File: src/rtl/cellram_pkg.sv
// Shared types and widths for the cell RAM arbiter: FSM encoding, bus widths
// and a width helper that never returns zero.
package cellram_pkg;

    localparam int MEM_ADDR_W = 23;
    localparam int MEM_DATA_W = 16;

    typedef enum logic [1:0] {
        IDLE   = 2'd0,
        SETUP  = 2'd1,
        ACCESS = 2'd2,
        HOLD   = 2'd3
    } state_e;

    function automatic int idx_width(input int n);
        return (n > 1) ? $clog2(n) : 1;
    endfunction

endpackage

File: src/rtl/rr_priority_select.sv
// Combinational round-robin picker: scans from the port after i_last and
// returns the first requesting port as one-hot and as an index.
module rr_priority_select #(
    parameter int NUM_PORTS = 4,
    parameter int IDX_W     = 2
) (
    input  logic [NUM_PORTS-1:0] i_req,
    input  logic [IDX_W-1:0]     i_last,
    output logic [NUM_PORTS-1:0] o_grant,
    output logic [IDX_W-1:0]     o_idx,
    output logic                 o_valid
);

    int               v_pos;
    logic [IDX_W-1:0] v_idx;

    always_comb begin
        o_grant = '0;
        o_idx   = '0;
        o_valid = 1'b0;
        v_pos   = 0;
        v_idx   = '0;
        // i_last itself is visited last, so a lone requester is still found.
        for (int k = 1; k <= NUM_PORTS; k++) begin
            v_pos = int'(i_last) + k;
            if (v_pos >= NUM_PORTS) begin
                v_pos = v_pos - NUM_PORTS;
            end
            v_idx = IDX_W'(v_pos);
            if (!o_valid && i_req[v_idx]) begin
                o_valid        = 1'b1;
                o_grant[v_idx] = 1'b1;
                o_idx          = v_idx;
            end
        end
    end

endmodule

File: src/rtl/cellram_arbiter.sv
// Round-robin arbiter and asynchronous-mode access sequencer for the shared
// 16-bit cell RAM: IDLE -> SETUP -> ACCESS (ACCESS_CYCLES) -> HOLD -> IDLE.
module cellram_arbiter
    import cellram_pkg::*;
#(
    parameter int NUM_PORTS     = 4,
    parameter int ACCESS_CYCLES = 7
) (
    input  logic                             clk,
    input  logic                             reset,
    input  logic [NUM_PORTS-1:0]             req,
    input  logic [NUM_PORTS-1:0]             we,
    input  logic [NUM_PORTS*MEM_ADDR_W-1:0]  addr,
    input  logic [NUM_PORTS*MEM_DATA_W-1:0]  wdata,
    output logic [NUM_PORTS-1:0]             ack,
    output logic [MEM_DATA_W-1:0]            rdata,
    output logic [MEM_ADDR_W-1:0]            mem_addr,
    input  logic [MEM_DATA_W-1:0]            mem_data_in,
    output logic [MEM_DATA_W-1:0]            mem_data_out,
    output logic                             mem_data_drive,
    output logic                             mem_oe,
    output logic                             mem_we,
    output logic                             mem_addr_valid,
    output logic                             mem_clk
);

    localparam int IDX_W = idx_width(NUM_PORTS);
    localparam int CNT_W = idx_width(ACCESS_CYCLES);
    localparam logic [CNT_W-1:0] CNT_LOAD = CNT_W'(ACCESS_CYCLES - 1);

    state_e                  r_state;
    state_e                  w_next;
    logic [CNT_W-1:0]        r_cnt;
    logic [IDX_W-1:0]        r_last;
    logic [IDX_W-1:0]        r_sel;
    logic                    r_we;
    logic [MEM_ADDR_W-1:0]   r_addr;
    logic [MEM_DATA_W-1:0]   r_wdata;
    logic [MEM_DATA_W-1:0]   r_rdata;

    logic [NUM_PORTS-1:0]    w_gnt_onehot;
    logic [IDX_W-1:0]        w_gnt_idx;
    logic                    w_gnt_valid;
    logic                    w_cap_we;
    logic [MEM_ADDR_W-1:0]   w_cap_addr;
    logic [MEM_DATA_W-1:0]   w_cap_wdata;
    logic [NUM_PORTS-1:0]    w_sel_onehot;
    logic                    w_access_done;

    rr_priority_select #(
        .NUM_PORTS (NUM_PORTS),
        .IDX_W     (IDX_W)
    ) u_rr (
        .i_req   (req),
        .i_last  (r_last),
        .o_grant (w_gnt_onehot),
        .o_idx   (w_gnt_idx),
        .o_valid (w_gnt_valid)
    );

    always_comb begin
        w_cap_we    = 1'b0;
        w_cap_addr  = '0;
        w_cap_wdata = '0;
        for (int p = 0; p < NUM_PORTS; p++) begin
            if (w_gnt_onehot[p]) begin
                w_cap_we    = we[p];
                w_cap_addr  = addr[p*MEM_ADDR_W +: MEM_ADDR_W];
                w_cap_wdata = wdata[p*MEM_DATA_W +: MEM_DATA_W];
            end
        end
    end

    always_comb begin
        w_sel_onehot = '0;
        for (int p = 0; p < NUM_PORTS; p++) begin
            w_sel_onehot[p] = (r_sel == IDX_W'(p));
        end
    end

    assign w_access_done = (r_state == ACCESS) && (r_cnt == '0);

    always_ff @(posedge clk) begin
        if (!reset) begin
            r_state <= IDLE;
        end else begin
            r_state <= w_next;
        end
    end

    always_comb begin
        w_next = r_state;
        case (r_state)
            IDLE:    if (w_gnt_valid) w_next = SETUP;
            SETUP:   w_next = ACCESS;
            ACCESS:  if (r_cnt == '0) w_next = HOLD;
            HOLD:    w_next = IDLE;
            default: w_next = IDLE;
        endcase
    end

    // Handshake: a requester holds req/we/addr/wdata until it samples ack
    // (one-cycle pulse in HOLD); req is only looked at in IDLE, so dropping it
    // mid-access never aborts, and req still high in the following IDLE is a
    // fresh request. r_last starts at the top port so port 0 wins first.
    always_ff @(posedge clk) begin
        if (!reset) begin
            r_cnt   <= '0;
            r_last  <= IDX_W'(NUM_PORTS - 1);
            r_sel   <= '0;
            r_we    <= 1'b0;
            r_addr  <= '0;
            r_wdata <= '0;
            r_rdata <= '0;
        end else begin
            if (r_state == IDLE && w_gnt_valid) begin
                r_sel   <= w_gnt_idx;
                r_last  <= w_gnt_idx;
                r_we    <= w_cap_we;
                r_addr  <= w_cap_addr;
                r_wdata <= w_cap_wdata;
            end
            if (r_state == SETUP) begin
                r_cnt <= CNT_LOAD;
            end else if (r_state == ACCESS && r_cnt != '0) begin
                r_cnt <= r_cnt - 1'b1;
            end
            if (w_access_done && !r_we) begin
                r_rdata <= mem_data_in;
            end
        end
    end

    always_comb begin
        mem_oe         = 1'b1;
        mem_we         = 1'b1;
        mem_addr_valid = 1'b1;
        mem_data_drive = 1'b0;
        ack            = '0;
        case (r_state)
            SETUP: begin
                mem_addr_valid = 1'b0;
                mem_data_drive = r_we;
            end
            ACCESS: begin
                mem_addr_valid = 1'b0;
                mem_data_drive = r_we;
                mem_oe         = r_we;
                mem_we         = !r_we;
            end
            HOLD: begin
                mem_data_drive = r_we;
                ack            = w_sel_onehot;
            end
            default: ;
        endcase
    end

    assign mem_addr     = r_addr;
    assign mem_data_out = r_wdata;
    assign rdata        = r_rdata;
    assign mem_clk      = 1'b0;

endmodule

File: config.mk
export PLATFORM = ihp-sg13g2
export DESIGN_NAME = cellram_arbiter
export DESIGN_NICKNAME = d
export VERILOG_FILES = /design/src/rtl/cellram_pkg.sv /design/src/rtl/rr_priority_select.sv /design/src/rtl/cellram_arbiter.sv
export SDC_FILE = /design/constraint.sdc
export NUM_CORES = 1
export LEC_CHECK = 0
export ABC_AREA = 1
export ABC_CLOCK_PERIOD_IN_PS = 1640
export BUFFER_PORTS_ARGS = -buffer_cell sg13g2_buf_1
export CAP_MARGIN = 25
export CORE_MARGIN = 17
export CORE_UTILIZATION = 40
export DETAILED_ROUTE_END_ITERATION = 6
export GPL_TIMING_DRIVEN = 0
export PLACE_DENSITY = 0.68
export SLEW_MARGIN = 20
export SYNTH_ARGS = -nofsm -noshare
export SYNTH_HDL_FRONTEND = slang
export SYNTH_HIERARCHICAL = 1
export SYNTH_SLANG_ARGS = --single-unit
File: constraint.sdc
create_clock -name clk -period 1.64 [get_ports clk]
set_input_delay 0.328 -clock clk [delete_from_list [all_inputs] [get_ports clk]]
set_output_delay 0.328 -clock clk [all_outputs]
set_load 0.02 [all_outputs]
==> impl_metrics.ini, run 1 <==
[min_path]
worstHoldPathCells = 3
hp-class = primary input to flip-flop
hold_end = mem_data_out[0]$_SDFFE_PN0P_
worstHoldStart = reset

[clocking]
cts_buffer_depth = 2
clkLatencyLatePin_ps = 300
clk_pin_slew_ps = 30
cts_root_buf = buf_8
cts-buffers-inserted = 17
clock_sinks = 65
htree_levels = 4
cts_tree = done
cts-hold-fix-buffers = 0

[layout]
final_cells = 1171
areaGrowthSynthToFinish_pct = 56.5
layout_common_cells = buf_1 (299), nand2_1 (200), a21oi_1 (110), nand2_2 (100), inv_1 (80)
drive_above_1_share_pct = 22.6
utilization_pct = 65.0
antennaDiodeCount = 0
finalNetCount = 1340
final_common_cell = buf_1

[grt]
antenna_found_initial = 0
grt_pass1_wl_mm = 42.5
grt_start_max_net_pins = 17
gr-usage-all-layers_pct = 11.4
grt_pass1_vias = 6138
overflow = 0

[outcome]
violations = max-fanout violations, negative setup slack
outcome = finished, violations left

[sta]
fin_ws_ps = -163
post-route-min-period_ps = 1800
finalSetupViolCount = 40
clock_skew_ps = 5.85
finalCritPeriodShare_pct = 110
hold_viol = 0
slew_headroom_pct = 90.0
final_max_slew_viol_count = 0
worst_pin_slew_ps = 250
max_freq_mhz = 555
drv_fanout = 1
rsz0062_at_grt = true

[die]
die_w_um = 182
die_h_um = 182
start_util_pct = 41.5
fp-row-count = 38
taps = 0
top_level_ports = 246
core_area_sq_um = 21200
dieArea_sq_um = 33300

[synthesis]
synth_seq_cells = 65
yosysSeqAreaShare_pct = 36.1
synth.avg_cell_area_sq_um = 11.9
syn-cell-area_sq_um = 8820
syn_inst = 739
yosys_warnings = 4
synth_cell_types = 28

[drt]
postRouteAntennaNets = 0
vias = 6010
drc = 0
dr.pass1.iters = 7
via_per_inst = 5.13
wirelength_mm = 28.9
drtIter0Drc = 266
wire_per_inst_um = 24.7

[worst_setup_path]
crit_family = simple AND/OR/NAND/NOR gates
crit_type = flip-flop to flip-flop
cp_slowest_cell = dfrbpq_2
max_stage_delay_ps = 240
cp_common_cell = nand2_2
path_max_fanout = 5
r2r.worst_path.cells = 19
crit_path_end_kind = flip-flop
crit_arrival_ps = 1970
required_ps = 1800
r2r_slack_ps = -160
cp_num_buf_inv = 6
cp_cell_sequence = buf_8, xnor2_1, buf_1, nand2_2, inv_2, nor2_2, nand3_1, nand2_2, nand2_2, nand2_2, inv_4, buf_8, buf_8, nand3_1, nand2_1, nand2_2, nand2_2, nand2_2, a21oi_2
reg2reg_from = r_last[0]$_SDFFE_PN1P_
r2r_end = mem_data_out[11]$_SDFFE_PN0P_
cp-start-kind = flip-flop

[placed_design]
globalplace.congestion = 0.610
dp_hpwl_mm = 22.6
post-place-ws_ps = -530
portBuffers = 244
dp.cells = 1097

[job]
max_cap_viol_count = 0
tightest hold or removal path: cells and delay by family:
family	cells	cell delay [ps]
AO/OA/AOI/OAI	1	30
buffers and inverters	2	120
Yosys cell counts:
library cell | count | share of area [%]
a21oi_1 | 125 | 13
nand4_1 | 1 | 0.12
nor3_1 | 2 | 0.21
buf_1 | 17 | 1.4
tiehi | 1 | 0.082
inv_4 | 2 | 0.25
nand2_1 | 298 | 25
xnor2_1 | 1 | 0.16
nand2b_1 | 2 | 0.21
nand3_1 | 50 | 5.1
xor2_1 | 1 | 0.16
nand2_2 | 2 | 0.25
dfrbpq_1 | 65 | 36
tielo | 1 | 0.082
o21ai_1 | 18 | 1.9
inv_8 | 1 | 0.21
nor4_1 | 4 | 0.49
nor3_2 | 1 | 0.19
nor2_2 | 3 | 0.37
inv_2 | 2 | 0.16
a21oi_2 | 20 | 3.3
nor2b_1 | 1 | 0.10
buf_4 | 9 | 1.5
buf_8 | 9 | 2.4
buf_16 | 1 | 0.51
inv_1 | 69 | 4.3
buf_2 | 19 | 2.0
nor2_1 | 14 | 1.2
flip-flops by register name, summed over array words and instances, names as in the netlist:
| name | count |
|---|---|
| r_cnt | 3 |
| r_state | 2 |
| mem_addr | 23 |
| r_we | 1 |
| r_sel | 2 |
| mem_data_out | 16 |
| rdata | 16 |
| r_last | 2 |
final cells by class:
cell class                      count  area [sq um]
Fill cell                        1159          7430
Multi-Input combinational cell    543          4970
Sequential cell                    65          3190
Timing Repair Buffer              338          3160
Clock buffer                       17           749
Buffer                             53           733
Tie cell                           66           479
Inverter                           74           441
Clock inverter                     15          81.6
worst max-delay path by stage:
stage | start | cells after the start | endpoint
after floorplan | r_last[1]$_SDFFE_PN1P_ | 18 | mem_addr[10]$_SDFFE_PN0P_
after global placement | req[2] | 16 | mem_data_out[1]$_SDFFE_PN0P_
after detailed placement | r_last[0]$_SDFFE_PN1P_ | 19 | mem_addr[21]$_SDFFE_PN0P_
after CTS | r_last[0]$_SDFFE_PN1P_ | 17 | mem_data_out[3]$_SDFFE_PN0P_
after global routing | r_last[0]$_SDFFE_PN1P_ | 19 | mem_data_out[15]$_SDFFE_PN0P_
final | r_last[0]$_SDFFE_PN1P_ | 19 | mem_data_out[11]$_SDFFE_PN0P_
per-layer routing:
layer	global-route usage, %	routed length (um)	up-vias
Metal5	0	12	-
Metal4	0.175	1050	2
Metal3	17.9	12300	158
Metal2	28.9	15600	2665
Metal1	-	-	3185
cells by family after synthesis:
| group | count (synthesis) | share of synthesized area (%) |
|---|---|---|
| buffers and inverters | 129 | 12.6 |
| XOR/XNOR | 2 | 0.329 |
| flip-flops | 65 | 36.1 |
| other | 2 | 0.165 |
| AND/OR/NAND/NOR | 378 | 32.8 |
| AO/OA/AOI/OAI | 163 | 18.0 |
what timing repair did:
action,in CTS,in global routing
pin swaps,22,27
gates cloned,0,0
resized for setup,142,112
setup endpoints to repair,44,44
setup buffers,44,15
per-stage QoR:
step           hold slack [ps]  setup TNS (ps)  cell area [sq um]
3_3_place_gp               274           -8030              11100
4_1_cts                    215            -915              13200
6_report                   226           -5220              13800
5_1_grt                    200          -11280              13800
3_5_place_dp               278          -19390              11400
2_1_floorplan              298               0               9280
Power of run 1 is not shown: default switching activity piles up to over one toggle a cycle in this logic, so the estimate is an artifact.
==> inputs of run 2 (changes only) <==
- ABC_CLOCK_PERIOD_IN_PS: 1640 -> 2300
- clock period: 1.64 -> 2.3 ns (I/O delays scaled with it)
==> impl_metrics.ini, run 2 (synthesis gave the netlist of run 1 again) <==
[outcome]
outcome = finished, violations left
violations = max-fanout violations

[die]
start_util_pct = 41.5
core_area_sq_um = 21200
die_h_um = 182
top_level_ports = 246
die_w_um = 182
dieArea_sq_um = 33300
fp-row-count = 38
taps = 0

[min_path]
hp-class = flip-flop to flip-flop
worstHoldStart = rdata[10]$_SDFFE_PN0P_

[grt]
grt_pass1_wl_mm = 40.3
gr-usage-all-layers_pct = 10.9
overflow = 0
antenna_found_initial = 0
grt_pass1_vias = 5899
grt_start_max_net_pins = 17

[placed_design]
portBuffers = 244
globalplace.congestion = 0.610
post-place-ws_ps = 102
dp_hpwl_mm = 22.6

[drt]
via_per_inst = 5.01
wire_per_inst_um = 23.8
dr.pass1.iters = 4
postRouteAntennaNets = 0
drtIter0Drc = 219
wirelength_mm = 26.8
drc = 0
vias = 5653

[worst_setup_path]
crit_family = simple AND/OR/NAND/NOR gates
cp-start-kind = flip-flop
cp_slowest_cell = dfrbpq_2
crit_path_end_kind = flip-flop
crit_arrival_ps = 2240
required_ps = 2460
crit_type = flip-flop to flip-flop
cp_common_cell = nand2_1
reg2reg_from = r_last[0]$_SDFFE_PN1P_
cp_cell_sequence = buf_8, buf_1, nor2_1, nor3_1, nor2_1, nand3_1, nand2_1, nand2_1, nand2_1, buf_8, inv_2, buf_8, buf_1, nand3_1, nand2_1, nand2_1, nand2_1, nand2_1, a21oi_1
crit_start = r_last[0]$_SDFFE_PN1P_
cp_num_buf_inv = 6
path_max_fanout = 8
max_stage_delay_ps = 240

[clocking]
htree_levels = 4
cts-buffers-inserted = 17
clkLatencyLatePin_ps = 300
cts_root_buf = buf_8
clk_pin_slew_ps = 30
cts_tree = done
cts_buffer_depth = 2
clock_sinks = 65

[sta]
hold_viol = 0
worst_pin_slew_ps = 276
rsz0062_at_grt = false
slew_headroom_pct = 89.0
final_max_slew_viol_count = 0
drv_fanout = 1
fin_ws_ps = 220
finalCritPeriodShare_pct = 90.4
post-route-min-period_ps = 2080
setup_tns_ps = 0
finalSetupViolCount = 0
clock_skew_ps = 8.24
max_freq_mhz = 481

[layout]
drive_above_1_share_pct = 7.97
areaGrowthSynthToFinish_pct = 39.0
finalNetCount = 1298
layout_common_cells = buf_1 (309), nand2_1 (298), a21oi_1 (125), inv_1 (83), tiehi (65)
largest_reg_flops = 23
antennaDiodeCount = 0
final_common_cell = buf_1

[job]
max_cap_viol_count = 0
[run 2: cell types whose count changed in the layout (fill, tap and decap cells not counted), moves of 3 or more]
cell	change
a21oi_1	+15
a21oi_2	-15
buf_1	+10
buf_16	-7
buf_2	-6
buf_4	-16
buf_8	-23
inv_1	+3
nand2_1	+98
nand2_2	-98
nor2_1	+5
nor2_2	-5
[run 2: layer usage]
metal / track usage, % / wire (um)
Metal3: 17.5 / 11900
Metal5: 0 / 0
Metal2: 26.9 / 14300
Metal4: 0.0943 / 585
[run 2: timing repair]
action / 4_1_cts / 5_1_grt
setup endpoints to repair: 0 / 31
hold endpoints to repair: 0 / 0
hold buffers: 0 / 0
resized for setup: 0 / 4
setup buffers: 0 / 0
[run 2: final timing paths]
check	to	slack, ps	cells after the start
worst max-delay path	mem_data_out[3]$_SDFFE_PN0P_	220	19
worst min register to register	rdata[10]$_SDFFE_PN0P_	290	2
worst min-delay path	rdata[10]$_SDFFE_PN0P_	290	2
worst max register to register	mem_data_out[3]$_SDFFE_PN0P_	220	19
[run 2: worst reg2reg max path, delay by kind of cell, from the launching register on]
kind	cells	stage delay, ps
AND/OR/NAND/NOR	12	920
buffers and inverters	6	720
flip-flops	1	240
AO/OA/AOI/OAI	1	60
[run 2: layout make-up]
type,count,area (sq um)
plain buffers,55,684
clock buffers,17,749
clock inverters,15,81.6
fillers,1313,8980
inverters,74,432
multi-input cells,543,4510
flip-flops and latches,65,3190
tie cells,66,479
repair buffers,294,2140
[run 2: stage by stage]
| step | instances | hold WS (ps) | utilization, % | instance area [sq um] |
|---|---|---|---|---|
| 4_1_cts | 1129 | 287 | 57.7 | 12200 |
| 5_1_grt | 1129 | 306 | 57.7 | 12300 |
| 2_1_floorplan | 803 | 298 | - | 9280 |
| 3_3_place_gp | 1047 | 274 | 52.1 | 11100 |
| 6_report | 1129 | 286 | 57.7 | 12300 |
| 3_5_place_dp | 1097 | 278 | 53.8 | 11400 |
Power of run 2 is left out for the same reason.
==> inputs of run 3 (changes only) <==
- CELL_PAD_IN_SITES_DETAIL_PLACEMENT: unset -> 1
- CELL_PAD_IN_SITES_GLOBAL_PLACEMENT: unset -> 1
- CORE_UTILIZATION: 40 -> 38
- PLACE_DENSITY: 0.68 -> unset
- PLACE_DENSITY_LB_ADDON: unset -> 0.1
==> impl_metrics.ini, run 3 (synthesis gave the netlist of run 1 again) <==
[outcome]
outcome = finished, violations left
violations = max-fanout violations

[die]
taps = 0
start_util_pct = 39.4
core_area_sq_um = 22400
die_h_um = 186
top_level_ports = 246
die_w_um = 186
fp-row-count = 39
dieArea_sq_um = 34700

[sta]
slew_headroom_pct = 89.2
post-route-min-period_ps = 2050
setup_tns_ps = 0
final_max_slew_viol_count = 0
rsz0062_at_grt = false
clock_skew_ps = 5.97
finalSetupViolCount = 0
hold_viol = 0
finalCritPeriodShare_pct = 89.1
worst_pin_slew_ps = 270
max_freq_mhz = 488
drv_fanout = 1

[layout]
areaGrowthSynthToFinish_pct = 39.3
antennaDiodeCount = 0
layout_common_cells = buf_1 (301), nand2_1 (298), a21oi_1 (125), inv_1 (83), tiehi (65)
drive_above_1_share_pct = 8.85
finalNetCount = 1299
largest_reg_flops = 23
final_common_cell = buf_1

[grt]
grt_pass1_vias = 6172
grt_start_max_net_pins = 17
grt_pass1_wl_mm = 43.8
gr-usage-all-layers_pct = 11.4
overflow = 0
antenna_found_initial = 0

[worst_setup_path]
max_stage_delay_ps = 240
crit_type = flip-flop to flip-flop
crit_path_end = mem_addr[10]$_SDFFE_PN0P_
r2r_slack_ps = 250
crit_start = r_last[0]$_SDFFE_PN1P_
cp_common_cell = nand2_1
cp_slowest_cell = dfrbpq_2
crit_path_end_kind = flip-flop
path_depth = 21
required_ps = 2470
cp_num_buf_inv = 6
reg2reg_from = r_last[0]$_SDFFE_PN1P_
path_max_fanout = 8
crit_arrival_ps = 2220
r2r_end = mem_addr[10]$_SDFFE_PN0P_
cp_cell_sequence = inv_4, buf_8, buf_2, nand2_1, nand2_1, nand2_1, nand2_1, nor2_2, nand2_1, nand2_1, nand2_1, nand2_1, buf_2, buf_4, buf_1, nand3_1, nand2_1, nand2_1, nand2_1, nand2_1, a21oi_2
cp-start-kind = flip-flop
r2r.worst_path.cells = 21
crit_family = simple AND/OR/NAND/NOR gates

[clocking]
clock_sinks = 65
clkLatencyLatePin_ps = 300
cts-buffers-inserted = 17
cts_buffer_depth = 2
cts_tree = done
cts_root_buf = buf_8
htree_levels = 4
clk_pin_slew_ps = 30

[drt]
vias = 5797
wirelength_mm = 29.3
wire_per_inst_um = 25.9
via_per_inst = 5.13
drtIter0Drc = 309
postRouteAntennaNets = 0
dr.pass1.iters = 4
drc = 0

[placed_design]
globalplace.congestion = 0.597
portBuffers = 244
dp_hpwl_mm = 24.7

[job]
max_cap_viol_count = 0

[min_path]
hp-class = flip-flop to flip-flop
[run 3: changes by cell type in the layout (fill, tap and decap cells not counted)]
cell	delta
buf_2	+9
buf_1	-8
nor2_1	-1
nor2_2	+1
[run 3: metrics by stage]
| step | hold slack, ps | cells | worst slack, ps | instance area (sq um) | utilization, % |
|---|---|---|---|---|---|
| CTS | 290 | 1129 | 28.6 | 12200 | 54.8 |
| floorplan | 298 | 803 | 671 | 9280 | - |
| global route | 303 | 1130 | 18.3 | 12300 | 54.9 |
| global placement | 275 | 1047 | 277 | 11100 | 49.4 |
| detailed placement | 279 | 1097 | 81.2 | 11400 | 51.1 |
| finish | 285 | 1130 | 251 | 12300 | 54.9 |
[run 3: area by class of cell]
class / instances / area (sq um)
fillers: 1796 / 10100
multi-input cells: 543 / 4510
flip-flops and latches: 65 / 3190
repair buffers: 295 / 2160
clock buffers: 17 / 749
plain buffers: 55 / 684
tie cells: 66 / 479
inverters: 74 / 432
clock inverters: 15 / 81.6
[run 3: worst min-delay path by stage]
stage,startpoint,end,slack [ps],cells past startpoint
2_1_floorplan,r_cnt[1]$_SDFFE_PN0P_,r_cnt[1]$_SDFFE_PN0P_,300,2
3_3_place_gp,rdata[11]$_SDFFE_PN0P_,rdata[11]$_SDFFE_PN0P_,270,2
3_5_place_dp,rdata[15]$_SDFFE_PN0P_,rdata[15]$_SDFFE_PN0P_,280,2
4_1_cts,rdata[15]$_SDFFE_PN0P_,rdata[15]$_SDFFE_PN0P_,290,2
5_1_grt,rdata[9]$_SDFFE_PN0P_,rdata[9]$_SDFFE_PN0P_,300,2
6_report,rdata[15]$_SDFFE_PN0P_,rdata[15]$_SDFFE_PN0P_,280,2
[run 3: repair_timing]
item / 4_1_cts / 5_1_grt
gates resized for setup: 0 / 14
endpoints found under the setup margin: 0 / 39
hold buffers: 0 / 0
setup buffers: 0 / 1
[run 3: layer usage]
| metal | up-vias | global-route usage, % | wire [um] |
|---|---|---|---|
| Metal1 | 3102 | - | - |
| Metal2 | 2620 | 29.9 | 16400 |
| Metal3 | 75 | 16.9 | 12300 |
| Metal4 | 0 | 0.168 | 657 |
| Metal5 | - | 0 | 0 |
[run 3: worst reg2reg max path, stage by stage, from the launching register on]
cell and delay (ps):
dfrbpq_2 240, inv_4 50, buf_8 80, buf_2 110, nand2_1 50, nand2_1 70
nand2_1 40, nand2_1 120, nor2_2 120, nand2_1 70, nand2_1 50, nand2_1 60
nand2_1 40, buf_2 120, buf_4 120, buf_1 160, nand3_1 120, nand2_1 50
nand2_1 60, nand2_1 60, nand2_1 70, a21oi_2 60
Power of run 3 is left out for the same reason.
